**src/rtl/dino_pkg.sv**
```systemverilog
// Shared types and default constants for the dino game core.
// Holds obstacle encodings and the spawner FSM state set.
package dino_pkg;

    typedef enum logic [1:0] {
        OBS_SMALL   = 2'd0,
        OBS_CLUSTER = 2'd1,
        OBS_LARGE   = 2'd2,
        OBS_BIRD    = 2'd3
    } obstacle_type_e;

    typedef enum logic [2:0] {
        IDLE  = 3'd0,
        DRAW  = 3'd1,
        LATCH = 3'd2,
        WAIT  = 3'd3,
        SPAWN = 3'd4
    } spawner_state_e;

    localparam int unsigned MIN_GAP_TICKS_DEF = 20;
    localparam int unsigned GAP_BITS_DEF      = 5;

endpackage

```
**src/rtl/spawn_gap_timer.sv**
```systemverilog
// Frame-tick down-counter that sets the spacing between obstacle spawns.
// The counter stops at zero; the owner decides what a tick at zero means.
module spawn_gap_timer #(
    parameter int GAP_W = 6
) (
    input  logic             clk_i,
    input  logic             rst_ni,
    input  logic             clr_i,
    input  logic             load_i,
    input  logic [GAP_W-1:0] load_val_i,
    input  logic             dec_i,
    output logic             zero_o
);

    logic [GAP_W-1:0] count_q;

    always_ff @(posedge clk_i) begin
        if (!rst_ni || clr_i) begin
            count_q <= '0;
        end else if (load_i) begin
            count_q <= load_val_i;
        end else if (dec_i && (count_q != '0)) begin
            count_q <= count_q - GAP_W'(1);
        end
    end

    assign zero_o = (count_q == '0);

endmodule

```
**src/rtl/obstacle_spawner.sv**
```systemverilog
// Draws a random word from the LFSR, waits a random number of frame ticks,
// then offers one obstacle spawn over a valid/ready handshake.
module obstacle_spawner
    import dino_pkg::*;
#(
    parameter int unsigned MIN_GAP_TICKS = MIN_GAP_TICKS_DEF,
    parameter int unsigned GAP_BITS      = GAP_BITS_DEF
) (
    input  logic        clk_i,
    input  logic        rst_ni,
    input  logic        run_i,
    input  logic        tick_i,
    output logic        next_o,
    input  logic [15:0] rand_i,
    output logic        spawn_valid_o,
    input  logic        spawn_ready_i,
    output logic [1:0]  spawn_type_o,
    output logic [1:0]  spawn_var_o
);

    localparam int GAP_W = $clog2(MIN_GAP_TICKS + 2**GAP_BITS);

    spawner_state_e state_q, state_d;
    obstacle_type_e type_q;
    logic [1:0]     var_q;
    logic [GAP_W-1:0] gap_load;
    logic           gap_zero;

    // Bits between the gap field and the variant field carry no meaning here.
    logic unused_rand;
    assign unused_rand = ^rand_i[11:GAP_BITS];

    assign gap_load = GAP_W'(MIN_GAP_TICKS) + GAP_W'(rand_i[GAP_BITS-1:0]);

    spawn_gap_timer #(
        .GAP_W (GAP_W)
    ) u_gap_timer (
        .clk_i      (clk_i),
        .rst_ni     (rst_ni),
        .clr_i      (!run_i),
        .load_i     (state_q == LATCH),
        .load_val_i (gap_load),
        .dec_i      ((state_q == WAIT) && tick_i),
        .zero_o     (gap_zero)
    );

    always_ff @(posedge clk_i) begin
        if (!rst_ni) begin
            state_q <= IDLE;
        end else begin
            state_q <= state_d;
        end
    end

    // Obstacle attributes clear whenever the game stops so IDLE shows all zeros.
    always_ff @(posedge clk_i) begin
        if (!rst_ni || !run_i) begin
            type_q <= OBS_SMALL;
            var_q  <= 2'b00;
        end else if (state_q == LATCH) begin
            type_q <= obstacle_type_e'(rand_i[15:14]);
            var_q  <= rand_i[13:12];
        end
    end

    always_comb begin
        state_d       = state_q;
        next_o        = 1'b0;
        spawn_valid_o = 1'b0;
        case (state_q)
            IDLE: begin
                if (run_i) state_d = DRAW;
            end
            DRAW: begin
                next_o  = 1'b1;
                state_d = LATCH;
            end
            LATCH: begin
                state_d = WAIT;
            end
            WAIT: begin
                if (tick_i && gap_zero) state_d = SPAWN;
            end
            SPAWN: begin
                spawn_valid_o = 1'b1;
                if (spawn_ready_i) state_d = DRAW;
            end
            default: state_d = IDLE;
        endcase
        if (!run_i) state_d = IDLE;
    end

    assign spawn_type_o = type_q;
    assign spawn_var_o  = var_q;

endmodule

```
**config.mk**
```make
export PLATFORM = asap7
export DESIGN_NAME = obstacle_spawner
export DESIGN_NICKNAME = d
export VERILOG_FILES = /design/src/rtl/dino_pkg.sv /design/src/rtl/spawn_gap_timer.sv /design/src/rtl/obstacle_spawner.sv
export SDC_FILE = /design/constraint.sdc
export NUM_CORES = 1
export LEC_CHECK = 0
export BUFFER_PORTS_ARGS = -buffer_cell BUFx2_ASAP7_75t_R
export CORE_MARGIN = 1.2
export CORE_UTILIZATION = 55
export CORNER = TC
export DETAILED_ROUTE_END_ITERATION = 8
export HOLD_SLACK_MARGIN = 6.0
export PLACE_DENSITY = 0.92
export SYNTH_ARGS = -nofsm -noshare
export SYNTH_HDL_FRONTEND = slang
export SYNTH_SLANG_ARGS = --single-unit
```
**constraint.sdc**
```tcl
# times in ps, capacitances in fF
create_clock -name clk_i -period 330 [get_ports clk_i]
set_input_delay 16.5 -clock clk_i [delete_from_list [all_inputs] [get_ports clk_i]]
set_output_delay 16.5 -clock clk_i [all_outputs]
set_load 1 [all_outputs]
```
After elaboration in Yosys (flattened, before gate mapping)

Cells that the tools add are included.

Latch bits: 0
Word-level logic and storage cells: 31
RAM bits: 0
Flip-flop bits (word level): 13
Memories kept: 0
Memory bits (read-only): 0

Shift-type cells: 0
Reductions and logical operators: 12
Divide/modulo/power cells: 0
Add/sub/neg operators: 2
Bitwise gates (word level): 0
Multipliers: 0
Equality and inequality tests: 6
Mux-type cells: 7
Order comparisons: 0

Operators with widths:

| kind                                             | count |
|---|---|
| one-hot mux 3 bit (5 select lines)               | 1 |
| 2-to-1 mux 6 bit                                 | 2 |
| adder 5 x 5 -> 6 bit, first input constant       | 1 |
| == test 3 x 2 -> 1 bit, second input constant    | 2 |
| zero test 6 bit                                  | 1 |
| 2-to-1 mux 3 bit                                 | 2 |
| nonzero test 6 bit                               | 1 |
| subtractor 6 x 1 -> 6 bit, second input constant | 1 |
| AND reduction 2 bit                              | 2 |
| == test 3 x 1 -> 1 bit, second input constant    | 1 |
| == test 3 bit, second input constant             | 1 |
| logical AND 1 bit                                | 3 |
| zero test 3 bit                                  | 1 |
| zero test 1 bit                                  | 2 |
| 2-to-1 mux 1 bit                                 | 2 |
| != test 2 x 1 -> 1 bit, second input constant    | 1 |
| != test 2 bit, second input constant             | 1 |
| nonzero test 2 bit                               | 1 |
| logical OR 1 bit                                 | 1 |

Logic depth before layout (Yosys ltp)

Gate-level depths: netlist (run 1).

Depth in word-level cells: 5
Depth in mapped cells: 6

Modules after synthesis

A second synthesis (run 1) with hierarchy kept.

Cells, all modules: 94
Area total of the unflattened synthesis: 11.518 µm²

By module, submodules not included:

| module           | instances | cells an instance | area an instance (µm²) | sequential area each (µm²) |
|---|---|---|---|---|
| obstacle_spawner | 1         | 47                | 5.832                  | 2.041 |
| spawn_gap_timer  | 1         | 47                | 5.686                  | 1.750 |

Worst setup path before layout (run 1)

OpenSTA, ideal clock, no wires.

Kind: register to register
Start: register u_gap_timer.count_q[0]
End: register u_gap_timer.count_q[1]
Clock period less this slack: 221.3 ps
Stages on the path, launching flop included: 5
Required time: 310.2 ps
Setup slack: 108.7 ps
Library setup time: 19.8 ps
Buffers on the path: 0
Arrival: 201.6 ps
Path through: DFFHQNx1 > AND4x1 > AND3x1 > OA211x2 > AO31x2

Cells in the longest elaborated chain, start to end: 3
Elaborated cells between the ends (all ways): 6

Ends and longest elaborated chain:

| item                                                                   | line                                         | source |
|---|---|---|
| from (decl)                                                            | spawn_gap_timer.sv:15                        | `logic [GAP_W-1:0] count_q;` |
| from (signal assigned)                                                 | spawn_gap_timer.sv:21                        | `count_q <= load_val_i;` |
| from (signal assigned)                                                 | spawn_gap_timer.sv:23                        | `count_q <= count_q - GAP_W'(1);` |
| subtractor 6 x 1 -> 6 bit / nonzero test 6 bit (equally long branches) | spawn_gap_timer.sv:23, spawn_gap_timer.sv:22 |  |
| 2-to-1 mux 6 bit / logical AND 1 bit (equally long branches)           | spawn_gap_timer.sv:22                        | `end else if (dec_i && (count_q != '0)) begin` |
| 2-to-1 mux 6 bit / nonzero test 2 bit (equally long branches)          | -                                            |  |

Parallel ways exist; a longest one is shown, timed or not. The select of a mux whose other input is x is not followed.
A chain may end at the register's enable or synchronous reset.

Worst setup path in the final report (run 1)

Start: register state_q[1]
End: register u_gap_timer.count_q[4]

Cells in the longest elaborated chain, start to end: 4
Elaborated cells between the ends (all ways): 6

Ends and longest elaborated chain:

| item                                | line                   | source |
|---|---|---|
| from (decl)                         | obstacle_spawner.sv:23 | `spawner_state_e state_q, state_d;` |
| from (signal assigned)              | obstacle_spawner.sv:51 | `state_q <= state_d;` |
| == test 3 x 2 -> 1 bit              | obstacle_spawner.sv:43 | `.dec_i ((state_q == WAIT) && tick_i),` |
| logical AND 1 bit                   | obstacle_spawner.sv:43 |  |
| logical AND 1 bit                   | spawn_gap_timer.sv:22  |  |
| nonzero test 2 bit (no source line) | -                      |  |

Parallel ways exist; a longest one is shown, timed or not.

==> run metrics, run 1 <==
ys flop type DFFHQNx1; final worst path period share 75.8%; r2r endpoint u_gap_timer.count_q[4]; fmax 4000 MHz; Final min period 250 ps; ys async rst share 0%; Switch Pwr 24.0 µW; Fin. Hold Viols 0; internal power 67.5 µW; max_cap viols 0; Pwr Total 91.5 µW; reg-to-reg startpoint state_q[1]; post-cts sizing count 0; Seq/Total Area, Yosys 29.7%; count of pins on the block boundary 27; leakage power 13.9 nW; Synth Register Bits 13; GRT Util Overall 6.15%; Vias 1020; Reg clk slew, reported paths 25 ps; Die Y 7.22 µm; Max Slew Vio Count 0; I/O Buffers 19; CTS tree done; Hold Path End state_q[2]; Fin Setup TNS 0 ps; Sink Count 13; DP HPWL 185 µm; Total Wirelength 243 µm; placeable core area 21.8 µm²; Storage cell area 3.79 µm²; Max clock buf depth 2; Setup Skew 2.95 ps; post-synth top area cell DFFHQNx1; Slew @ Worst Pin 86.4 ps; post-CTS setup buffers 0; CP Data Required Time 369 ps; M4 wire length 26 µm; Cell variety after synth 27; M3 Wirelength 117 µm; hold_ws 7.02 ps; GPL Wtd Cong 0.503; Clk Latency, worst-skew pair 42 ps; DRC 0; Multi-input gate area 7.65 µm²; worst path arrival time 290 ps; share of cells above drive strength 1 45.1%; outcome finished, final reports clean; Cell Pwr Density 6100 mW/mm²; reg2reg setup slack 80 ps; HP Class input port to flip-flop; wl on M2 86 µm; yosys synthesis warning count 1; dpl cell area 14.5 µm²; Routed Antenna Nets 0; DRT Pass-1 Iters 2; R2R depth 4; cts hold-fix bufs 3; Final nets 144; number of global-route vias before repair 981; largest cells by area after synthesis DFFHQNx1 30%, OA211x2 7.3%, AND3x1 5.5%; die area 52.1 µm²; synth cell count leaders 13 x DFFHQNx1, 11 x INVx1, 8 x AND3x1, 8 x OA211x2, 7 x OR3x1; clock power share 30.4%; cell row count 17; Initial Utilization 58.6%; worst rel slew slack 73.0%; Yosys top cell area share 29.7%; Mapped Cells 102; Switching Share 26.2%; Gate power share 16.3%; DR iter-0 viols 51; unrepaired setup endpoints after global routing false; area growth from synthesis to layout 17.5%; drt via density 6.54; first-pass GRT wire length 399 µm; ANT cells 0; CP Launch Type flip-flop; Worst VDD drop 2210 µV; Inserted Clock Buffers 3; hold path startpoint tick_i; syn nets 123; most common cell in the synthesized netlist DFFHQNx1; critical path class flip-flop to flip-flop; Worst setup EP type flip-flop; Crit Path Max Fanout 11; Root Driver BUFx2; hold depth 3; Final setup viols 0; Syn Area/Cell 0.125 µm²; gr ovfl total 0; chip width 7.22 µm; Design Area, Final 15.0 µm²; synthesized cell area 12.8 µm²; drt wl/cell 1.56 µm; largest net degree at the start of global routing 19; fin util 68.8%; FILL cells 114; H-tree depth 1; Seq pwr share 53.3%
-- power groups by stage --
| stage | clock, mW | combinational (mW) | sequential, mW |
|---|---|---|---|
| 2_1_floorplan | 0 | 0.0116 | 0.0498 |
| 3_3_place_gp | 0 | 0.0140 | 0.0508 |
| 3_5_place_dp | 0 | 0.0142 | 0.0508 |
| 4_1_cts | 0.0282 | 0.0148 | 0.0488 |
| 5_1_grt | 0.0301 | 0.0156 | 0.0489 |
| 6_report | 0.0278 | 0.0149 | 0.0488 |
-- worst max-delay path by stage --
| stage | startpoint | end | slack [ps] |
|---|---|---|---|
| after global placement | state_q[1] | u_gap_timer.count_q[2] | 89 |
| after floorplan | u_gap_timer.count_q[0] | u_gap_timer.count_q[1] | 109 |
| after global routing | state_q[0] | u_gap_timer.count_q[0] | 74 |
| after CTS | state_q[1] | u_gap_timer.count_q[4] | 84 |
| final | state_q[1] | u_gap_timer.count_q[4] | 80 |
| after detailed placement | state_q[1] | u_gap_timer.count_q[2] | 85 |
-- cell families after synthesis --
kind of cell / count (synthesis) / share of synthesized area (%)
simple gates: 44 / 32.8
compound gates: 24 / 24.7
buf+inv: 19 / 10.4
flops: 13 / 29.7
xor+xnor: 2 / 2.51
-- critical path, cell delays in order, from the launching register on --
cell	delay, ps
DFFHQNx1	86
INVx1	26
AND3x1	47
OA211x2	57
OR3x1	29
-- stage by stage --
| step | instances | setup WS [ps] |
|---|---|---|
| finish | 156 | 80.0 |
| CTS | 156 | 84.2 |
| global placement | 149 | 88.5 |
| global route | 156 | 74.1 |
| detailed placement | 149 | 85.3 |
| floorplan | 102 | 109 |
-- registers in the layout, indices dropped and copies added, names as in the netlist --
| name | cells |
|---|---|
| spawn_type_o | 2 |
| u_gap_timer.count_q | 6 |
| spawn_var_o | 2 |
| state_q | 3 |
-- cell usage in the layout (no fill, tap or decap) --
master     n
INVx5      1
OR3x1      7
XNOR2x2    1
OA211x2    8
OA21x2     4
INVx1     11
AND5x1     3
XOR2x2     1
DFFHQNx1  13
AO32x1     1
AND4x1     6
NAND3x1    2
AO221x1    1
AOI21x1    3
AND3x1     8
AND2x2     4
OR4x1      1
NOR2x1     4
BUFx3      1
OA31x2     2
BUFx2     26
OR2x2      6
AOI211x1   2
AO31x2     1
NAND2x1    3
AO21x1     2
-- routing by layer --
layer  part of all wire, %  track usage (%)
M7                       0                0
M6                       0                0
M5                     5.3             2.94
M4                      11             3.19
M3                      48             11.7
M2                      35             12.4
-- area by class of cell --
class                   instances  area share (%)
multi-input cells              70            51.0
clock buffers                   4            1.94
repair buffers                 23            11.3
flip-flops and latches         13            25.3
inverters                      12            3.89
well taps                      34            6.61
No activity file was read; power rests on OpenSTA's default activity.
==> inputs of run 2 (changes only) <==
--- a/config.mk
+++ b/config.mk
@@ -7,11 +7,11 @@
 export LEC_CHECK = 0
 export BUFFER_PORTS_ARGS = -buffer_cell BUFx2_ASAP7_75t_R
 export CORE_MARGIN = 1.2
-export CORE_UTILIZATION = 55
+export CORE_UTILIZATION = 52
 export CORNER = TC
 export DETAILED_ROUTE_END_ITERATION = 8
 export HOLD_SLACK_MARGIN = 6.0
-export PLACE_DENSITY = 0.92
+export PLACE_DENSITY = 0.89
 export SYNTH_ARGS = -nofsm -noshare
 export SYNTH_HDL_FRONTEND = slang
 export SYNTH_SLANG_ARGS = --single-unit
==> constraint.sdc (replaced) <==
# times in ps, capacitances in fF
create_clock -name clk_i -period 240 [get_ports clk_i]
set_input_delay 12 -clock clk_i [delete_from_list [all_inputs] [get_ports clk_i]]
set_output_delay 12 -clock clk_i [all_outputs]
set_load 1 [all_outputs]
==> run 2 against run 1 <==
Total power up 56%. Global-route usage up 0.19 points. Largest power group unchanged. Via count rose by 6.8%. Final cell count up 6.4%. Fmax is 8.0% higher.
==> run metrics, run 2 (synthesis results as in run 1) <==
outcome finished, final reports clean; most frequent cells in the layout 27 x BUFx2, 12 x DFFHQNx1, 11 x INVx1; Sink Count 13; HP Class input port to flip-flop; R2R depth 4; Slew @ Worst Pin 72.8 ps; grt M4 use 2.41%; H-tree depth 1; commonest non-fill, non-tap cell in the layout BUFx2; reg-to-reg startpoint state_q[1]; CTS tree done; Max Slew Vio Count 0; CP Launch Type flip-flop; Routed Antenna Nets 0; hold path startpoint tick_i; Seq pwr share 46.8%; fmax 4320 MHz; Worst setup EP type flip-flop; I/O Buffers 19; Pwr Total 143 µW; Final setup viols 0; leakage power 15.8 nW; max reg flops 6; Die Y 7.36 µm; Largest regs u_gap_timer.count_q x6, state_q x3; Worst VDD drop 3830 µV; GPL Wtd Cong 0.506; unrepaired setup endpoints after global routing false; Cell Pwr Density 8920 mW/mm²; Final nets 154; gr ovfl total 0; Reg clk slew, reported paths 28 ps; Fin. Hold Viols 0; cell row count 17; chip width 7.36 µm; die area 54.1 µm²; internal power 108 µW; drt wl/cell 1.56 µm; Max clock buf depth 2; drt via density 6.56; Final min period 231 ps; Switching Share 24.5%; Gate power share 16.0%; Switch Pwr 35.0 µW; Clk Latency, worst-skew pair 43 ps; Final WS setup 8.57 ps; Vias 1089; r2r endpoint u_gap_timer.count_q[4]; GR Layer Usage M3 13.0%; area growth from synthesis to layout 25.2%; max_cap viols 0; CP Data Required Time 279 ps; DR iter-0 viols 50; DRC 0; worst path arrival time 271 ps; DP HPWL 194 µm; Setup Skew 3.83 ps; post-CTS setup buffers 0; first-pass GRT wire length 425 µm; Hold Path End state_q[0]; number of global-route vias before repair 1031; share of cells above drive strength 1 50.0%; FILL cells 110; Inserted Clock Buffers 3; placeable core area 22.3 µm²; Total Wirelength 259 µm; GRT Util Overall 6.34%; Top reg by flops u_gap_timer.count_q; gr busiest metal M3; critical path class flip-flop to flip-flop; reg2reg setup slack 9 ps; clock power share 37.2%; Root Driver BUFx2; count of pins on the block boundary 27; worst rel slew slack 77.2%; hold depth 3; Crit Path Max Fanout 8; largest net degree at the start of global routing 19; DRT Pass-1 Iters 2; Initial Utilization 57.3%; Place WS 11.8 ps; ANT cells 0; Fin Setup TNS 0 ps; final worst path period share 96.4%; grt M2 use 12.7%
-- run 2: cell count changes in the layout (fill, tap and decap cells not counted), sizes merged --
cell	previous run	this run
BUF	27	37
-- run 2: worst max-delay path by stage --
| stage | start | end | slack [ps] | cells past startpoint |
|---|---|---|---|---|
| after floorplan | u_gap_timer.count_q[0] | u_gap_timer.count_q[1] | 19 | 4 |
| after global placement | state_q[1] | spawn_var_o[0] | 14 | 4 |
| after detailed placement | state_q[0] | u_gap_timer.count_q[0] | 12 | 4 |
| after CTS | state_q[0] | u_gap_timer.count_q[0] | 6 | 4 |
| after global routing | state_q[1] | u_gap_timer.count_q[4] | 3 | 4 |
| final | state_q[1] | u_gap_timer.count_q[4] | 9 | 4 |
-- run 2: worst max-delay path, stage by stage (launching register included) --
cell      delay (ps)
DFFHQNx1          79
INVx1             23
AND3x1            42
OA211x2           52
OR3x1             29
-- run 2: area by class of cell --
type                            count  area (µm²)  area share [%]
Tap cell                           34       0.991            6.20
Inverter                           12       0.583            3.65
Timing Repair Buffer               33        2.54            15.9
Clock buffer                        4       0.423            2.64
Multi-Input combinational cell     70        7.65            47.9
Sequential cell                    13        3.81            23.8
-- run 2: per-layer routing --
layer	wire, µm	share of wire, %	vias to the layer above
M4	22	8.5	17
M5	15	5.8	0
M7	0	0	-
M2	98	38	586
M3	122	47	59
M1	-	-	427
M6	0	0	0
-- run 2: stage by stage --
stage	instances	utilization (%)	cell area [µm²]	hold WS, ps
CTS	165	71.3	15.9	6.07
detailed placement	157	68.1	15.2	45.9
global placement	157	68.1	15.2	45.9
finish	166	71.7	16.0	10.5
floorplan	102	-	12.8	24.1
global route	166	71.7	16.0	10.5
-- run 2: power groups by stage --
| stage | sequential, mW | clock (mW) | combinational [mW] |
|---|---|---|---|
| after floorplan | 0.0685 | 0 | 0.0160 |
| after global placement | 0.0694 | 0 | 0.0211 |
| after detailed placement | 0.0694 | 0 | 0.0216 |
| after CTS | 0.0667 | 0.0524 | 0.0224 |
| after global routing | 0.0668 | 0.0553 | 0.0239 |
| final | 0.0667 | 0.0530 | 0.0228 |
-- run 2: what timing repair did --
item	4_1_cts	5_1_grt
hold endpoints to repair	2	1
setup endpoints to repair	0	1
hold buffers	4	1
resized for setup	0	1
==> inputs of run 3 (changes only) <==
--- a/config.mk
+++ b/config.mk
@@ -7,11 +7,11 @@
 export LEC_CHECK = 0
 export BUFFER_PORTS_ARGS = -buffer_cell BUFx2_ASAP7_75t_R
 export CORE_MARGIN = 1.2
-export CORE_UTILIZATION = 52
+export CORE_UTILIZATION = 40
 export CORNER = TC
 export DETAILED_ROUTE_END_ITERATION = 8
 export HOLD_SLACK_MARGIN = 6.0
-export PLACE_DENSITY = 0.89
+export PLACE_DENSITY = 0.73
 export SYNTH_ARGS = -nofsm -noshare
 export SYNTH_HDL_FRONTEND = slang
 export SYNTH_SLANG_ARGS = --single-unit
==> run 3 against run 2 <==
Final cell count grew 3.6%. Via count shrank 5.5%. Wire length shrank 2.7%. Worst hold slack lost 0.76 ps. Core utilization shrank 18 points. Combinational power shrank 3%. Total power shrank 11%. Largest cell class unchanged. Critical endpoint is now state_q[2]. Non-clock buffer count is the same. First-iteration DRC count shrank 42%.
==> run metrics, run 3 (synthesis results as in run 1) <==
outcome finished, final reports clean; H-tree depth 1; Worst VDD drop 4230 µV; reg2reg setup slack 15 ps; drt wl/cell 1.47 µm; drt via density 5.98; fin util 53.4%; count of pins on the block boundary 27; Final nets 154; ANT cells 0; first-pass GRT wire length 434 µm; Worst setup EP type flip-flop; Total Wirelength 252 µm; Hold Path End u_gap_timer.count_q[0]; Reg clk slew, reported paths 25 ps; leakage power 15.7 nW; DRC 0; DRT Pass-1 Iters 4; largest net degree at the start of global routing 19; share of cells above drive strength 1 50.0%; DR iter-0 viols 29; Non-Filler Instances 172; CP max stage cell DFFHQNx1; Fin. Hold Viols 0; CP Data Required Time 272 ps; Die Y 8.05 µm; max_cap viols 0; Crit Path Max Fanout 4; gr ovfl total 0; Final min period 225 ps; Top reg by flops u_gap_timer.count_q; Max Slew Vio Count 0; hold path startpoint rand_i[0]; CTS tree done; Inserted Clock Buffers 3; critical path class flip-flop to flip-flop; Vias 1029; I/O Buffers 19; Setup Skew 2.80 ps; Slew @ Worst Pin 62.5 ps; chip width 8.05 µm; cell row count 20; commonest non-fill, non-tap cell in the layout BUFx2; R2R depth 5; reg-to-reg startpoint u_gap_timer.count_q[1]; max reg flops 6; r2r endpoint state_q[2]; worst rel slew slack 80.5%; Cell Pwr Density 7950 mW/mm²; placeable core area 30.0 µm²; Fin Setup TNS 0 ps; post-CTS setup buffers 0; Initial Utilization 42.5%; GRT Util Overall 4.93%; placed cell count 163; HP Class input port to flip-flop; Sink Count 13; unrepaired setup endpoints after global routing false; Largest regs u_gap_timer.count_q x6, state_q x3; max incr delay on CP 66 ps; Clk Latency, worst-skew pair 42 ps; Routed Antenna Nets 0; most frequent cells in the layout 28 x BUFx2, 12 x DFFHQNx1, 11 x INVx1; worst path arrival time 257 ps; CP Launch Type flip-flop; crit path from u_gap_timer.count_q[1]; die area 64.8 µm²; GPL Wtd Cong 0.467; DP HPWL 194 µm; fmax 4450 MHz; CP Cell Sequence AND4x1 > AND3x1 > AOI21x1 > AOI211x1 > BUFx2; area growth from synthesis to layout 25.6%; FILL cells 162; number of global-route vias before repair 1032; hold depth 3; Root Driver BUFx2; Max clock buf depth 2; Final setup viols 0; final worst path period share 93.7%
==> run 3: changes by cell type in the layout (fill, tap and decap cells not counted) <==
cell    previous run  this run
BUFx10             1         0
BUFx2             27        28
==> run 3: layout make-up <==
type / instances / area [µm²] / share of cell area, %
Sequential cell: 13 / 3.81 / 23.7
Clock buffer: 4 / 0.292 / 1.82
Timing Repair Buffer: 33 / 2.54 / 15.8
Tap cell: 40 / 1.17 / 7.27
Inverter: 12 / 0.583 / 3.64
Multi-Input combinational cell: 70 / 7.65 / 47.7
==> run 3: how the worst max path moves through the flow <==
stage                             end  cells after the start
6_report                   state_q[2]                      5
4_1_cts        u_gap_timer.count_q[5]                      6
2_1_floorplan  u_gap_timer.count_q[1]                      4
3_3_place_gp   u_gap_timer.count_q[1]                      4
5_1_grt        u_gap_timer.count_q[2]                      5
3_5_place_dp           spawn_var_o[1]                      5
==> run 3: where the power goes <==
group | internal, mW | switching (mW)
combinational | 0.0118 | 0.0103
sequential | 0.0652 | 0.00161
clock | 0.0169 | 0.0217
==> run 3: repair_timing <==
item | CTS | global route
endpoints found under the hold margin | 2 | 0
endpoints found under the setup margin | 0 | 1
hold buffers | 5 | 0
resized for setup | 0 | 1
==> run 3: metrics by stage <==
step | worst slack (ps) | cell area [µm²] | total power [mW] | hold slack [ps]
global route | 5.61 | 16.0 | 0.131 | 10.3
detailed placement | 12.5 | 15.4 | 0.0907 | 48.0
CTS | 6.83 | 16.0 | 0.128 | 9.07
global placement | 15.0 | 15.4 | 0.0904 | 46.9
floorplan | 18.7 | 12.8 | 0.0845 | 24.1
finish | 15.1 | 16.0 | 0.128 | 9.75
==> run 3: worst max-delay path, delay by kind of cell, from the launching register on <==
| family | cells | cell delay [ps] |
|---|---|---|
| AND/OR/NAND/NOR | 2 | 91 |
| buffers and inverters | 1 | 21 |
| AO/OA/AOI/OAI | 2 | 36 |
| flip-flops | 1 | 66 |
==> run 3: routing by layer <==
metal / wire, µm / track usage, % / up-vias / part of all wire, %
M3: 114 / 9.48 / 65 / 45
M2: 109 / 11.0 / 531 / 43
M4: 23 / 2.42 / 6 / 9.1
M5: 5 / 1.14 / 0 / 2.0
M7: 0 / 0 / - / 0
M6: 0 / 0 / 0 / 0
M1: - / - / 427 / -
